### src/rtl/flags_pkg.sv
// Shared types and constants for the status-flag register.
// Flag vector layout, MSB to LSB: {OF, SF, ZF, PF, CF}.
package flags_pkg;

  localparam int unsigned FLAG_CF = 0;
  localparam int unsigned FLAG_PF = 1;
  localparam int unsigned FLAG_ZF = 2;
  localparam int unsigned FLAG_SF = 3;
  localparam int unsigned FLAG_OF = 4;

  typedef logic [4:0] flags_t;

  localparam flags_t FLAGS_RST = 5'b0;

endpackage

### src/rtl/parity_gen.sv
// Even-parity generator over one byte: 1 when the number of ones is even.
module parity_gen (
  input  logic [7:0] data,
  output logic       parity
);

  // XNOR-reduce yields 1 for an even count of ones
  assign parity = ~(^data);

endmodule

### src/rtl/flags_register.sv
// Status-flag register placed after the ALU. Captures ZF, SF, CF, OF and PF
// on update_flags and holds them for the branch/condition logic.
// Optional macro FLAGS_LOAD_EN adds a direct flag write port (load_flags,
// load_value) that takes priority over update_flags.
module flags_register
  import flags_pkg::*;
#(
  parameter int unsigned WIDTH = 8
) (
  input  logic             clk,
  input  logic             rst,
  input  logic [WIDTH-1:0] alu_result,
  input  logic             carry_in,
  input  logic             overflow_in,
  input  logic             update_flags,
`ifdef FLAGS_LOAD_EN
  input  logic             load_flags,
  input  logic [4:0]       load_value,
`endif
  output logic             zero_flag,
  output logic             sign_flag,
  output logic             carry_flag,
  output logic             overflow_flag,
  output logic             parity_flag
);

  flags_t flags_d, flags_q;
  logic   parity;

  // PF follows the 8086 rule: low byte only, regardless of WIDTH
  parity_gen u_parity_gen (
    .data   (alu_result[7:0]),
    .parity (parity)
  );

  // Next-state selection: load beats update, otherwise hold
  always_comb begin
    flags_d = flags_q;
`ifdef FLAGS_LOAD_EN
    if (load_flags) begin
      flags_d = flags_t'(load_value);
    end else
`endif
    if (update_flags) begin
      flags_d[FLAG_ZF] = (alu_result == '0);
      flags_d[FLAG_SF] = alu_result[WIDTH-1];
      flags_d[FLAG_CF] = carry_in;
      flags_d[FLAG_OF] = overflow_in;
      flags_d[FLAG_PF] = parity;
    end
  end

  // Flag register with asynchronous clear
  always_ff @(posedge clk or posedge rst) begin
    if (rst) begin
      flags_q <= FLAGS_RST;
    end else begin
      flags_q <= flags_d;
    end
  end

  assign zero_flag     = flags_q[FLAG_ZF];
  assign sign_flag     = flags_q[FLAG_SF];
  assign carry_flag    = flags_q[FLAG_CF];
  assign overflow_flag = flags_q[FLAG_OF];
  assign parity_flag   = flags_q[FLAG_PF];

endmodule

### config.mk
export PLATFORM = asap7
export DESIGN_NAME = flags_register
export DESIGN_NICKNAME = d
export VERILOG_FILES = /design/src/rtl/flags_pkg.sv /design/src/rtl/parity_gen.sv /design/src/rtl/flags_register.sv
export SDC_FILE = /design/constraint.sdc
export NUM_CORES = 1
export LEC_CHECK = 0
export BUFFER_PORTS_ARGS = -buffer_cell BUFx2_ASAP7_75t_R
export CORE_AREA = 1 1 5.1 5.3
export CORNER = BC
export DETAILED_ROUTE_END_ITERATION = 8
export DIE_AREA = 0 0 6.1 6.3
export PLACE_DENSITY = 0.63
export REMOVE_ABC_BUFFERS = 1
export SYNTH_ARGS = -nofsm -noshare
export SYNTH_HDL_FRONTEND = slang
export SYNTH_SLANG_ARGS = --single-unit
export TNS_END_PERCENT = 1
### constraint.sdc
# times in ps, capacitances in fF
create_clock -name clk -period 90 [get_ports clk]
set_input_delay 9 -clock clk [delete_from_list [all_inputs] [get_ports clk]]
set_output_delay 9 -clock clk [all_outputs]
set_load 10 [all_outputs]
### asap7_excerpts/config.mk
# From asap7/config.mk (excerpt)
# A value set with ?= is a default, which the design's own settings replace.
export DONT_USE_CELLS          = *x1p*_ASAP7* *xp*_ASAP7*
export DONT_USE_CELLS          += SDF* ICG*
export PLACE_DENSITY ?= 0.60
export MIN_ROUTING_LAYER       ?= M2
export MIN_CLK_ROUTING_LAYER   ?= M4
export MAX_ROUTING_LAYER       ?= M7
### asap7_excerpts/tech.lef
# From asap7/lef/asap7_tech_1x_201209.lef (excerpt)
LAYER M2
  TYPE ROUTING ;
  DIRECTION HORIZONTAL ;
  WIDTH 0.018 ;
  PITCH 0.045 0.036 ;
END M2
LAYER M3
  TYPE ROUTING ;
  DIRECTION VERTICAL ;
  PITCH 0.036 ;
  WIDTH 0.018 ;
END M3
LAYER M4
  TYPE ROUTING ;
  DIRECTION HORIZONTAL ;
  PITCH 0.048 ;
  WIDTH 0.024 ;
END M4
LAYER M5
  TYPE ROUTING ;
  DIRECTION VERTICAL ;
  PITCH 0.048 ;
  WIDTH 0.024 ;
END M5
LAYER M6
  TYPE ROUTING ;
  DIRECTION HORIZONTAL ;
  PITCH 0.064 ;
  WIDTH 0.032 ;
END M6
LAYER M7
  TYPE ROUTING ;
  DIRECTION VERTICAL ;
  PITCH 0.064 ;
  WIDTH 0.032 ;
  TYPE ROUTING ;
  DIRECTION VERTICAL ;
END M7
# From asap7/lef/asap7sc7p5t_28_R_1x_220121a.lef (excerpt)
SITE asap7sc7p5t
  CLASS CORE ;
  SIZE 0.054 BY 0.270 ;
END asap7sc7p5t
### asap7_excerpts/setRC.tcl
# From asap7/setRC.tcl (excerpt)
# Resistance in kohm and capacitance in fF, per um of wire. Final timing uses extracted values instead.
set_layer_rc -layer M2 -resistance 4.62311E-02 -capacitance 1.84542E-01
set_layer_rc -layer M3 -resistance 3.63251E-02 -capacitance 1.53955E-01
set_layer_rc -layer M4 -resistance 2.03083E-02 -capacitance 1.89434E-01
set_layer_rc -layer M5 -resistance 1.93005E-02 -capacitance 1.71593E-01
set_layer_rc -layer M6 -resistance 1.18619E-02 -capacitance 1.76146E-01
set_layer_rc -layer M7 -resistance 1.25311E-02 -capacitance 1.47030E-01
set_wire_rc -signal -resistance 3.23151E-02 -capacitance 1.73323E-01
set_wire_rc -clock -resistance 5.13971E-02 -capacitance 1.44549E-01
### asap7_excerpts/cells.lib
/* Parts of the Liberty data used for synthesis and timing (excerpt, values as in the source). It
   holds, for a selection of cell families, the type with the most instances after synthesis of run
   1. It also covers part of the worst setup path after synthesis of run 1. Delay tables are given
   for some arcs of that path, cut to the rows and columns near its slews and loads. Units and
   nominal conditions, the same in each file, are given once. Other cells, attributes and tables are
   omitted. */
/* asap7/lib/NLDM/asap7sc7p5t_INVBUF_RVT_FF_nldm_220122.lib.gz */
library (asap7sc7p5t_INVBUF_RVT_FF_nldm_211120) {
  delay_model : table_lookup;
  capacitive_load_unit (1,ff);
  leakage_power_unit : "1pW";
  time_unit : "1ps";
  voltage_unit : "1V";
  nom_temperature : 0;
  nom_voltage : 0.77;
  operating_conditions (PVT_0P77V_0C) {
    process : 1;
    temperature : 0;
    voltage : 0.77;
  }
  lu_table_template (delay_template_7x7_x1) {
    variable_1 : input_net_transition;
    variable_2 : total_output_net_capacitance;
  }
  cell (INVx1_ASAP7_75t_R) {
    area : 0.04374;
    leakage_power () {
      value : 32.6162;
    }
    pin (Y) {
      direction : output;
      function : "!A";
      timing () {
        related_pin : "A";
        timing_sense : negative_unate;
        timing_type : combinational;
        cell_rise (delay_template_7x7_x1) {
          index_1 ("5, 10, 20");
          index_2 ("5.76, 11.52, 23.04");
          values ( \
            "18.4988, 33.611, 63.8098", \
            "20.1878, 35.2695, 65.3812", \
            "23.6779, 38.7117, 68.7532" \
          );
        }
      }
    }
    pin (A) {
      direction : input;
      capacitance : 0.683716;
    }
  }
}
/* asap7/lib/NLDM/asap7sc7p5t_OA_RVT_FF_nldm_211120.lib.gz */
library (asap7sc7p5t_OA_RVT_FF_nldm_211120) {
  lu_table_template (delay_template_7x7_x1) {
    variable_1 : input_net_transition;
    variable_2 : total_output_net_capacitance;
  }
  cell (OA21x2_ASAP7_75t_R) {
    area : 0.10206;
    leakage_power () {
      value : 118.393;
    }
    pin (Y) {
      direction : output;
      function : "(A1 * B) + (A2 * B)";
      timing () {
        related_pin : "A2";
        timing_sense : positive_unate;
        timing_type : combinational;
        cell_rise (delay_template_7x7_x1) {
          index_1 ("40, 80");
          index_2 ("1.44, 2.88, 5.76");
          values ( \
            "23.0486, 25.6471, 30.0836", \
            "27.9889, 30.6304, 35.08" \
          );
        }
      }
    }
    pin (A1) {
      direction : input;
      capacitance : 0.618357;
    }
    pin (A2) {
      direction : input;
      capacitance : 0.64849;
    }
    pin (B) {
      direction : input;
      capacitance : 0.636321;
    }
  }
}
/* asap7/lib/NLDM/asap7sc7p5t_SIMPLE_RVT_FF_nldm_211120.lib.gz */
library (asap7sc7p5t_SIMPLE_RVT_FF_nldm_250407) {
  cell (XNOR2x2_ASAP7_75t_R) {
    area : 0.16038;
    cell_leakage_power : 154.365;
    leakage_power () {
      value : 154.365;
    }
    pin (Y) {
      direction : output;
      function : "(A * B) + (!A * !B)";
    }
    pin (A) {
      direction : input;
      capacitance : 1.08224;
    }
    pin (B) {
      direction : input;
      capacitance : 1.01434;
    }
  }
}
/* asap7/lib/NLDM/asap7sc7p5t_SEQ_RVT_FF_nldm_220123.lib */
library (asap7sc7p5t_SEQ_RVT_FF_nldm_220123) {
  lu_table_template (delay_template_7x7) {
    variable_1 : input_net_transition;
    variable_2 : total_output_net_capacitance;
  }
  cell (DFFASRHQNx1_ASAP7_75t_R) {
    area : 0.37908;
    leakage_power () {
      value : 190.671;
    }
    pin (QN) {
      direction : output;
      function : "IQN";
      timing () {
        related_pin : "CLK";
        timing_sense : non_unate;
        timing_type : rising_edge;
        cell_fall (delay_template_7x7) {
          index_1 ("5, 10");
          index_2 ("0.72, 1.44");
          values ( \
            "36.5224, 40.4407", \
            "38.0546, 41.9779" \
          );
        }
      }
    }
    pin (CLK) {
      direction : input;
      capacitance : 0.503152;
    }
    pin (D) {
      direction : input;
      capacitance : 0.623429;
    }
    pin (RESETN) {
      direction : input;
      capacitance : 0.802909;
    }
    pin (SETN) {
      direction : input;
      capacitance : 1.16446;
    }
    ff (IQN,IQNN) {
      clear : "!SETN";
      clocked_on : "CLK";
      next_state : "!D";
      preset : "!RESETN";
    }
  }
}
Word level (Yosys, flattened, before mapping)
Index checks and enable logic that the tools add are counted.
{ "totals": {"regBits": 5, "in_bits": 13, "out_inout_bits": 5, "elab_cells": 4} }
{ "classes": {"bitwise": 1, "n_reduce_logical": 2} }
{ "op_table": {"columns": ["cell", "n"], "rows": [
  ["$logic_not 8->1", 1],
  ["$reduce_xor 8->1", 1],
  ["$not 1->1", 1]
]} }

Longest topological paths before layout
Gate-level depths: netlist of run 1.
{ "logic_depth": {"depth_word": 2, "depth_mapped": 4, "depth_no_buf": 4} }

Modules after synthesis
Synthesis of run 1 repeated with hierarchy kept, for this count alone.
{ "unflattened": {"hier_cells": 32, "area_unflattened_um2": 4.622} }
{ "modules_own_cells": {"columns": ["mod", "instances", "cells_each", "area_per_inst_um2", "seq_area_each_um2"], "rows": [
  ["flags_register", 1, 25, 3.441, 1.895],
  ["parity_gen", 1, 7, 1.181, 0.000]
]} }

Worst setup path after synthesis of run 1
OpenSTA, ideal clock, no wires.
{ "synth_path": {"path_kind": "register -> register", "from": "register flags_q[0] (netlist name)", "to": "register flags_q[0]", "setup_ps": 14.8, "t_arrival_ps": 93.8, "required_time_ps": 75.2, "setup_slack_ps": -18.6, "path_stages_with_launch": 3, "path_buffers": 0, "period_less_slack_ps": 108.6, "cell_sequence": "DFFASRHQNx1 -> INVx1 -> OA21x2"} }
{ "synth_rtl": {"columns": ["item", "line", "rtl"], "rows": [
  ["to (signal assigned)", "flags_register.sv:58", "flags_q <= flags_d;"],
  ["to (decl)", "flags_register.sv:27", "flags_t flags_d, flags_q;"]
]} }

Worst setup path in the final report of run 1
{ "layout_path": {"from": "register flags_q[1]", "to": "output port parity_flag"} }
{ "layout_rtl": {"columns": ["item", "line", "rtl"], "rows": [
  ["to (decl)", "flags_register.sv:24", "output logic parity_flag"]
]} }
No word-level cell between the ends.

Cells and area after synthesis of run 1, for the excerpt's cell types
{ "synth_cell_usage": {"columns": ["cell", "n", "area_um2"], "rows": [
  ["INVx1", 9, 0.394],
  ["XNOR2x2", 6, 0.962],
  ["DFFASRHQNx1", 5, 1.895],
  ["OA21x2", 4, 0.408],
  ["types not in the excerpt (8)", 11, 1.108],
  ["all cells", 35, 4.768]
]} }

Slew, load and delay along the worst setup path after synthesis of run 1
OpenSTA, ideal clock, no wires.
{ "synth_launch": {"path_kind": "register -> register", "launch_clk_at_ps": 0.0} }
{ "synth_arcs": {"columns": ["cell", "pins", "edges", "input_slew_ps", "load_cap_fF", "cell_delay_ps"], "rows": [
  ["DFFASRHQNx1", "CLK to QN", "rise to fall", 0.0, 0.68, 34.8],
  ["INVx1", "A to Y", "fall to rise", 14.1, 10.65, 34.4],
  ["OA21x2", "A2 to Y", "rise to rise", 64.8, 0.62, 24.6]
]} }
{ "synth_path_end": {"t_arrival_ps": 93.8, "required_time_ps": 75.2, "setup_slack_ps": -18.6} }

==> results of run 1 <==
## worst max-delay path by stage
stage	slack, ps	depth (start not counted)	end	from
after global routing	-20	2	parity_flag	flags_q[1]
final	-16	2	parity_flag	flags_q[1]
after detailed placement	-31	5	flags_q[2]	alu_result[1]
after global placement	-30	5	flags_q[2]	alu_result[1]
after CTS	-15	2	parity_flag	flags_q[1]
after floorplan	-19	2	flags_q[0]	flags_q[0]
## layer usage
layer	part of all wire, %	global-route usage (%)	vias to the layer above
M2	30	5.05	180
M7	0	0	-
M6	0	0	0
M4	11	1.49	12
M1	-	-	153
M5	19	4.46	0
M3	40	4.48	22
## cell type report
type	instances	share of cell area (%)
multi-input combinational	19	28.9
timing repair buffer	21	24.3
sequential	5	23.9
tap	30	11.0
inverter	9	5.34
clock buffer	4	3.68
tie	5	2.76
## synthesized netlist by cell type
library cell	n
DFFASRHQNx1	5
OA21x2	4
INVx1	9
NOR2x1	1
OR4x1	1
NAND2x1	4
XNOR2x2	6
BUFx6f	1
TIEHIx1	1
OR5x1	1
AO21x1	1
XNOR2x1	1
## where the power goes
group,switching [mW],internal (mW),total [mW]
Sequential,0.00537,0.0847,0.0901
Clock,0.0333,0.0582,0.0914
Combinational,0.0817,0.0833,0.165
## placed cells by master (no fill, tap or decap)
cell          n
NAND2x1       4
INVx1         7
OR4x1         1
TIEHIx1       5
AO21x1        1
OA21x2        4
BUFx3         2
DFFASRHQNx1   5
BUFx2        18
OR5x1         1
NOR2x1        1
XNOR2x2       6
INVx2         2
BUFx6f        5
XNOR2x1       1
## worst register-to-register path: stages, from the launching register on
cell and delay [ps]:
DFFASRHQNx1 42, BUFx3 17, NOR2x1 6, AO21x1 12
## cells by family (layout without fill, tap and decap cells)
group	Yosys count	in the layout	share of synthesized area [%]
buffers and inverters	10	34	11.3
DFF	5	5	39.8
xor gates and xnor gates	7	7	23.9
other	1	5	0.917
and+or+nand+nor	7	7	13.8
AOI/OAI and AO/OA	5	5	10.4
## through the flow
stage | setup TNS (ps) | cells | instance area, um2 | util [%] | hold slack [ps]
6_report | -69.6 | 93 | 7.92 | 48.3 | 3.25
5_1_grt | -88.3 | 93 | 7.92 | 48.3 | 3.18
4_1_cts | -71.4 | 93 | 7.89 | 48.1 | 3.14
3_5_place_dp | -53.3 | 86 | 7.00 | 42.7 | 18.1
3_3_place_gp | -52.9 | 86 | 7.00 | 42.7 | 18.1
2_1_floorplan | -81.4 | 38 | 4.80 | - | 6.79
## timing repair
item | in CTS | in global routing
endpoints found under the hold margin | 5 | 0
setup buffers | 1 | 0
endpoints found under the setup margin | 6 | 7
gates cloned | 0 | 0
hold buffers | 2 | 0
pin swaps | 1 | 0
gates resized for setup | 15 | 2
==> run_results.csv, run 1 <==
group,metric,value,unit
route,drt_iter0_drc,0,
timing,setup_viol,5,
synth,synthesis.area,4.77,um2
worst_setup_path,cp_top_family,"flip-flops",
worst_setup_path,cp_max_fo,2,
clock_tree,root_buffer,"BUFx2",
finish,antenna_cells,0,
timing,rsz0062_at_grt,"yes",
route,ant_nets,0,
worst_setup_path,crit_path_cell_trace,"INVx1, BUFx6f",
clock_tree,numCtsBuffers,3,
placed_design,place_congestion,0.457,
power,power,0.347,mW
worst_setup_path,slowest_delay,42,ps
timing,fin_skew,0,ps
finish,largest_reg_flops,5,
synth,synth_area_leader_cell,"DFFASRHQNx1",
global_route,grt_pass1_vias,404,
status,violations,"setup timing",
min_path,holdPathEnd,"flags_q[4]",
synth,ys_seq_elements,5,
route,firstDrtPassIters,1,
route,totalWireLength,81,um
global_route,grt_max_degree,11,
timing,maxSlewViolCount,0,
power,power.leakage,4.22,nW
worst_setup_path,ff2ff_path_depth,3,
worst_setup_path,cp-end-kind,"primary output",
finish,multi_input_area,2.29,um2
route,m2_length,24,um
clock_tree,cts_buffer_depth,2,
global_route,grt.total_usage,3.04,%
worst_setup_path,worstSetupStartpointType,"flip-flop",
clock_tree,clkSinkCount,5,
route,wl_per_cell,0.871,um
worst_setup_path,cp_data_arrival_time,97,ps
placed_design,port_buffers,17,
route,vias_per_cell,3.95,
worst_setup_path,crit_slowest_cell,"DFFASRHQNx1",
clock_tree,cts_tree,"done",
timing,worst_pin_slew,32.3,ps
power,ir_drop,0.00898,V
clock_tree,path_clk_slew,9,ps
global_route,grt_overflow_total,0,
worst_setup_path,crit_type,"reg2out",
placed_design,pre_cts_slack,-30.9,ps
timing,worst_slack,-16.3,ps
floorplanning,rows,15,
synth,syn_inst,35,
worst_setup_path,rr_endpoint,"flags_q[1]",
worst_setup_path,ff2ff_setup_slack,0.3,ps
floorplanning,start_util,29.1,%
global_route,grt_pass1_wl,143,um
min_path,hold_path_depth,4,
clock_tree,clock_latency,26,ps
worst_setup_path,crit_buf_inv,2,
synth,synth_cell_types,12,
min_path,hold_path.class,"in2reg",
route,post-route-drc-count,0,
finish,drive_gt1_share,58.7,%
floorplanning,core,16.4,um2
timing,fin_crit,106,ps
synth,synth_top_cell_area_share,39.8,%
floorplanning,fp.dieH,6.30,um
power,p_per_area,43800,nW/um2
floorplanning,ioPinCount,18,
synth,ys_warn_count,1,
synth,synth-seq-area-share,39.8,%
clock_tree,htreeDepth,1,
finish,ff_latch_area,1.90,um2
finish,syn2layout_area_growth,66.0,%
min_path,hp-start,"overflow_in",
timing,slew_headroom,89.9,%
timing,hold_violations,0,
timing,post-route-period-util,118,%
finish,regMostFlops,"flags_q",
finish,fillCellCount,101,
timing,max_clock_freq,9410,MHz
floorplanning,die_w,6.10,um
route,wl_m3,32,um
finish,final_nets,77,
worst_setup_path,crit_required,81,ps
synth,syn_avg_cell_area,0.136,um2
worst_setup_path,reg2reg_from,"flags_q[1]",
route,vias,367,
status,outcome,"finished, violations left",
synth,synth_area_leaders,"DFFASRHQNx1 (40%), XNOR2x2 (20%), OA21x2 (8.6%)",
route,routed-wl-m4,9,um
finish,reg.largest.list,"flags_q x5",
placed_design,hpwl,70.2,um
floorplanning,die_area,38.4,um2
flow_run,cap_viol_max_count,0,
No activity file was read; power rests on OpenSTA's default activity.
==> inputs of run 2 (changes only) <==
--- a/config.mk
+++ b/config.mk
@@ -8,8 +8,10 @@
 export BUFFER_PORTS_ARGS = -buffer_cell BUFx2_ASAP7_75t_R
 export CORE_AREA = 1 1 5.1 5.3
 export CORNER = BC
+export CTS_BUF_LIST = BUFx8_ASAP7_75t_R
 export DETAILED_ROUTE_END_ITERATION = 8
 export DIE_AREA = 0 0 6.1 6.3
+export MAX_ROUTING_LAYER = M5
 export PLACE_DENSITY = 0.63
 export REMOVE_ABC_BUFFERS = 1
 export SYNTH_ARGS = -nofsm -noshare
==> run 2 against run 1 <==
- total power grew 29%
- final cell count rose by 1.1%
- utilization is 2.2 points higher
- the flow still finishes with violations (setup timing)
- critical path depth is the same
- register-to-register slack about the same
- sequential power is 0.7% higher
- final area rose by 4.6%
- sequential cell count is the same
- count of clock-buffer cells in the layout fell by 1
- worst hold slack worse by 3.0 ps
==> run_results.csv, run 2 (synthesis results as in run 1) <==
group,metric,value,unit
route,firstDrtPassIters,1,
power,ir_drop,0.0163,V
route,drt_iter0_drc,0,
timing,fin_skew,0,ps
clock_tree,cts_tree,"done",
finish,multi_input_area,2.29,um2
flow_run,cap_viol_max_count,0,
timing,fin_crit,111,ps
route,vias_per_cell,4.02,
placed_design,dpl_cell_area,7.00,um2
finish,final_common_cell,"BUFx2",
timing,post-route-period-util,123,%
route,ant_nets,0,
timing,worst_slack,-20.6,ps
floorplanning,rows,15,
timing,max_clock_freq,9040,MHz
route,totalWireLength,84,um
worst_setup_path,cp_max_fo,2,
power,p_per_area,54200,nW/um2
clock_tree,clock_latency,31,ps
floorplanning,start_util,29.1,%
floorplanning,die_w,6.10,um
route,wl_per_cell,0.894,um
clock_tree,clkSinkCount,5,
finish,ff_latch_area,1.90,um2
global_route,grt_overflow_total,0,
floorplanning,ioPinCount,18,
global_route,grt.total_usage,4.06,%
min_path,hold_path.class,"in2reg",
global_route,grt_pass1_vias,424,
route,post-route-drc-count,0,
status,outcome,"finished, violations left",
floorplanning,die_area,38.4,um2
timing,slew_headroom,89.9,%
finish,antenna_cells,0,
clock_tree,numCtsBuffers,3,
worst_setup_path,crit_type,"reg2out",
finish,final_cell_mix,"BUFx2 (15), INVx1 (7), XNOR2x2 (6)",
floorplanning,fp.dieH,6.30,um
worst_setup_path,cp_data_arrival_time,102,ps
placed_design,place_congestion,0.470,
timing,finalSetupTns,-92.7,ps
finish,stdcell_count,94,
finish,largest_reg_flops,5,
timing,setup_viol,5,
finish,final_nets,78,
worst_setup_path,cp-end-kind,"primary output",
timing,worst_pin_slew,32.5,ps
power,power,0.448,mW
timing,maxSlewViolCount,0,
finish,fillCellCount,102,
finish,fin_util,50.5,%
finish,drive_gt1_share,59.4,%
timing,hold_violations,0,
placed_design,hpwl,72.2,um
global_route,grt_max_degree,11,
global_route,grt_pass1_wl,155,um
finish,reg.largest.list,"flags_q x5",
finish,postLayoutCellArea,8.28,um2
status,violations,"setup timing",
clock_tree,root_buffer,"BUFx8",
clock_tree,htreeDepth,1,
placed_design,port_buffers,17,
timing,rsz0062_at_grt,"yes",
finish,regMostFlops,"flags_q",
clock_tree,cts_buffer_depth,2,
power,power.leakage,4.59,nW
floorplanning,core,16.4,um2
finish,syn2layout_area_growth,73.7,%
clock_tree,path_clk_slew,7,ps
worst_setup_path,crit_required,81,ps
route,vias,378,
worst_setup_path,worstSetupStartpointType,"flip-flop",
placed_design,place_inst,86,
==> run 2: through the flow <==
stage,hold slack [ps],setup WS [ps]
2_1_floorplan,6.79,-18.6
3_3_place_gp,18.1,-30.5
3_5_place_dp,18.1,-30.9
4_1_cts,0.0255,-19.6
5_1_grt,0.410,-24.1
6_report,0.222,-20.6
==> run 2: power breakdown <==
| part | switching [mW] | internal (mW) | total [mW] |
|---|---|---|---|
| logic | 0.0821 | 0.0841 | 0.166 |
| registers | 0.00580 | 0.0849 | 0.0907 |
| clock network | 0.0392 | 0.152 | 0.191 |
==> run 2: worst paths after layout <==
kind	start	endpoint	slack [ps]	depth (start not counted)
worst max-delay path	flags_q[1]	parity_flag	-21	2
min in group asynchronous	rst	flags_q[3]	6	4
worst max register to register	flags_q[1]	flags_q[1]	0.6	3
worst min-delay path	carry_in	flags_q[0]	0.2	4
max in group asynchronous	rst	flags_q[1]	75	4
worst min register to register	flags_q[0]	flags_q[0]	51	2
==> run 2: metal layers <==
layer  GRT usage (%)  vias up  routed length [um]
M4             0.917       12                   7
M7                 -        -                   0
M5              3.37        0                  11
M6                 -        0                   0
M1                 -      155                   -
M3              5.78       20                  39
M2              5.36      191                  26
==> run 2: repair_timing <==
item | CTS | global route
setup buffers | 1 | 0
endpoints found under the setup margin | 5 | 7
resized for setup | 15 | 3
hold endpoints to repair | 6 | 0
pin swaps | 0 | 1
hold buffers | 3 | 0
==> run 2: cell type report <==
| cell class | count | share of cell area [%] |
|---|---|---|
| clock buffers | 3 | 6.34 |
| clock inverters | 1 | 0.528 |
| inverters | 9 | 5.28 |
| multi-input cells | 19 | 27.6 |
| flip-flops and latches | 5 | 22.9 |
| well taps | 30 | 10.6 |
| tie cells | 5 | 2.64 |
| repair buffers | 22 | 24.1 |
==> run 2: critical path: stages, from the launching register on <==
cell and delay, ps:
DFFASRHQNx1 41, INVx1 11, BUFx6f 17
==> inputs of run 3 (changes only) <==
--- a/config.mk
+++ b/config.mk
@@ -11,7 +11,6 @@
 export CTS_BUF_LIST = BUFx8_ASAP7_75t_R
 export DETAILED_ROUTE_END_ITERATION = 8
 export DIE_AREA = 0 0 6.1 6.3
-export MAX_ROUTING_LAYER = M5
 export PLACE_DENSITY = 0.63
 export REMOVE_ABC_BUFFERS = 1
 export SYNTH_ARGS = -nofsm -noshare
==> constraint.sdc (replaced) <==
# times in ps, capacitances in fF
create_clock -name clk -period 90 [get_ports clk]
set_input_delay 9 -clock clk [delete_from_list [all_inputs] [get_ports clk]]
set_output_delay 9 -clock clk [all_outputs]
set_load 1 [all_outputs]
==> run 3 against run 2 <==
- the run still ends with setup timing unresolved
- routed wire length up 1.2%
- clock power is essentially flat
- sequential share of layout area up 0.49 points
- sequential power decreased by 1%
- first-iteration DRC count unchanged
- die area is the same
- critical path depth unchanged
- global-route usage decreased by 0.98 points
- worst hold slack improved by 5.7 ps
- final area down 2.1%
- via count up 2.4%
- combinational power fell by 31%
==> run_results.csv, run 3 (synthesis results as in run 1) <==
group,metric,value,unit
global_route,grt_pass1_wl,147,um
floorplanning,die_w,6.10,um
placed_design,pre_cts_slack,-30.9,ps
power,power,0.395,mW
worst_setup_path,rr_endpoint,"flags_q[1]",
finish,fin_util,49.4,%
global_route,grt.total_usage,3.08,%
worst_setup_path,crit_start,"flags_q[1]",
timing,fin_skew,0,ps
route,drt_iter0_drc,0,
worst_setup_path,cp-end-kind,"primary output",
finish,largest_reg_flops,5,
timing,post-route-period-util,114,%
finish,fillCellCount,101,
timing,rsz0062_at_grt,"yes",
finish,stdcell_count,96,
timing,setup_viol,5,
finish,final_nets,80,
worst_setup_path,crit_path_end,"parity_flag",
finish,final_cell_mix,"BUFx2 (16), INVx1 (10), BUFx3 (8), XNOR2x2 (6)",
clock_tree,clock_latency,31,ps
worst_setup_path,cp_max_fo,2,
timing,worst_slack,-12.7,ps
clock_tree,htreeDepth,1,
floorplanning,start_util,29.1,%
worst_setup_path,ff2ff_path_depth,3,
clock_tree,clkSinkCount,5,
route,firstDrtPassIters,1,
floorplanning,rows,15,
global_route,grtUsagem2,5.56,%
status,outcome,"finished, violations left",
floorplanning,die_area,38.4,um2
finish,antenna_cells,0,
clock_tree,root_buffer,"BUFx8",
placed_design,dpl_cell_area,7.00,um2
route,ant_nets,0,
power,p_per_area,48800,nW/um2
timing,finalSetupTns,-56.1,ps
global_route,grt_pass1_vias,427,
placed_design,place_inst,86,
timing,max_clock_freq,9740,MHz
timing,fin_crit,103,ps
worst_setup_path,worstSetupStartpointType,"flip-flop",
route,wl_per_cell,0.885,um
clock_tree,numCtsBuffers,3,
global_route,grt_util_m3,5.04,%
finish,final_common_cell,"BUFx2",
global_route,grt_max_degree,11,
power,power.leakage,4.30,nW
timing,hold_violations,0,
floorplanning,fp.dieH,6.30,um
worst_setup_path,ff2ff_setup_slack,0.7,ps
worst_setup_path,reg2reg_from,"flags_q[1]",
clock_tree,path_clk_slew,7,ps
global_route,grt_overflow_total,0,
status,violations,"setup timing",
placed_design,port_buffers,17,
worst_setup_path,cp_data_arrival_time,94,ps
timing,slew_headroom,89.9,%
clock_tree,cts_buffer_depth,2,
finish,postLayoutCellArea,8.11,um2
finish,regMostFlops,"flags_q",
timing,worst_pin_slew,32.4,ps
route,vias,387,
finish,drive_gt1_share,56.1,%
placed_design,hpwl,70.2,um
finish,reg.largest.list,"flags_q x5",
floorplanning,ioPinCount,18,
global_route,top_usage_layer,"M2",
timing,maxSlewViolCount,0,
route,totalWireLength,85,um
route,vias_per_cell,4.03,
power,ir_drop,0.0118,V
flow_run,cap_viol_max_count,0,
placed_design,place_congestion,0.457,
finish,syn2layout_area_growth,70.0,%
clock_tree,cts_tree,"done",
floorplanning,core,16.4,um2
min_path,hold_path.class,"in2reg",
timing,worst_hold_slack,5.95,ps
route,post-route-drc-count,0,
worst_setup_path,crit_type,"reg2out",
global_route,grt_use_m4,0.688,%
worst_setup_path,crit_required,81,ps
-- run 3: worst min-delay path by stage --
stage	from	to	slack (ps)	cells after the start
3_3_place_gp	rst	flags_q[4]	18	2
6_report	update_flags	flags_q[3]	6	3
5_1_grt	update_flags	flags_q[3]	7	3
2_1_floorplan	rst	flags_q[0]	7	1
3_5_place_dp	rst	flags_q[4]	18	2
4_1_cts	update_flags	flags_q[0]	6	3
-- run 3: metal layers --
layer	routed length, um	up-vias
M4	5	12
M3	36	22
M6	0	0
M2	29	194
M1	-	159
M7	0	-
M5	13	0
-- run 3: cell type report --
class	count	area (um2)	share of cell area, %
timing repair buffer	24	1.87	23.0
clock inverter	1	0.0437	0.540
multi-input combinational	19	2.29	28.2
tie	5	0.219	2.70
inverter	9	0.394	4.86
clock buffer	3	0.525	6.47
tap	30	0.875	10.8
sequential	5	1.90	23.4
-- run 3: timing repair --
| item | in CTS | in global routing |
|---|---|---|
| hold endpoints to repair | 7 | 0 |
| hold buffers | 4 | 0 |
| pin swaps | 0 | 1 |
| setup buffers | 2 | 0 |
| setup endpoints to repair | 5 | 7 |
| gates resized for setup | 5 | 0 |
-- run 3: worst max-delay path, stage by stage (launching register included) --
cell and delay (ps):
DFFASRHQNx1 41, INVx1 9, BUFx3 13
-- run 3: power by group --
part / switching, mW / leakage [nW] / internal, mW / total (mW)
registers: 0.00467 / 0.595 / 0.0849 / 0.0896
clock network: 0.0382 / 0.473 / 0.152 / 0.190
logic: 0.0419 / 3.23 / 0.0732 / 0.115
total: 0.0848 / 4.30 / 0.310 / 0.395
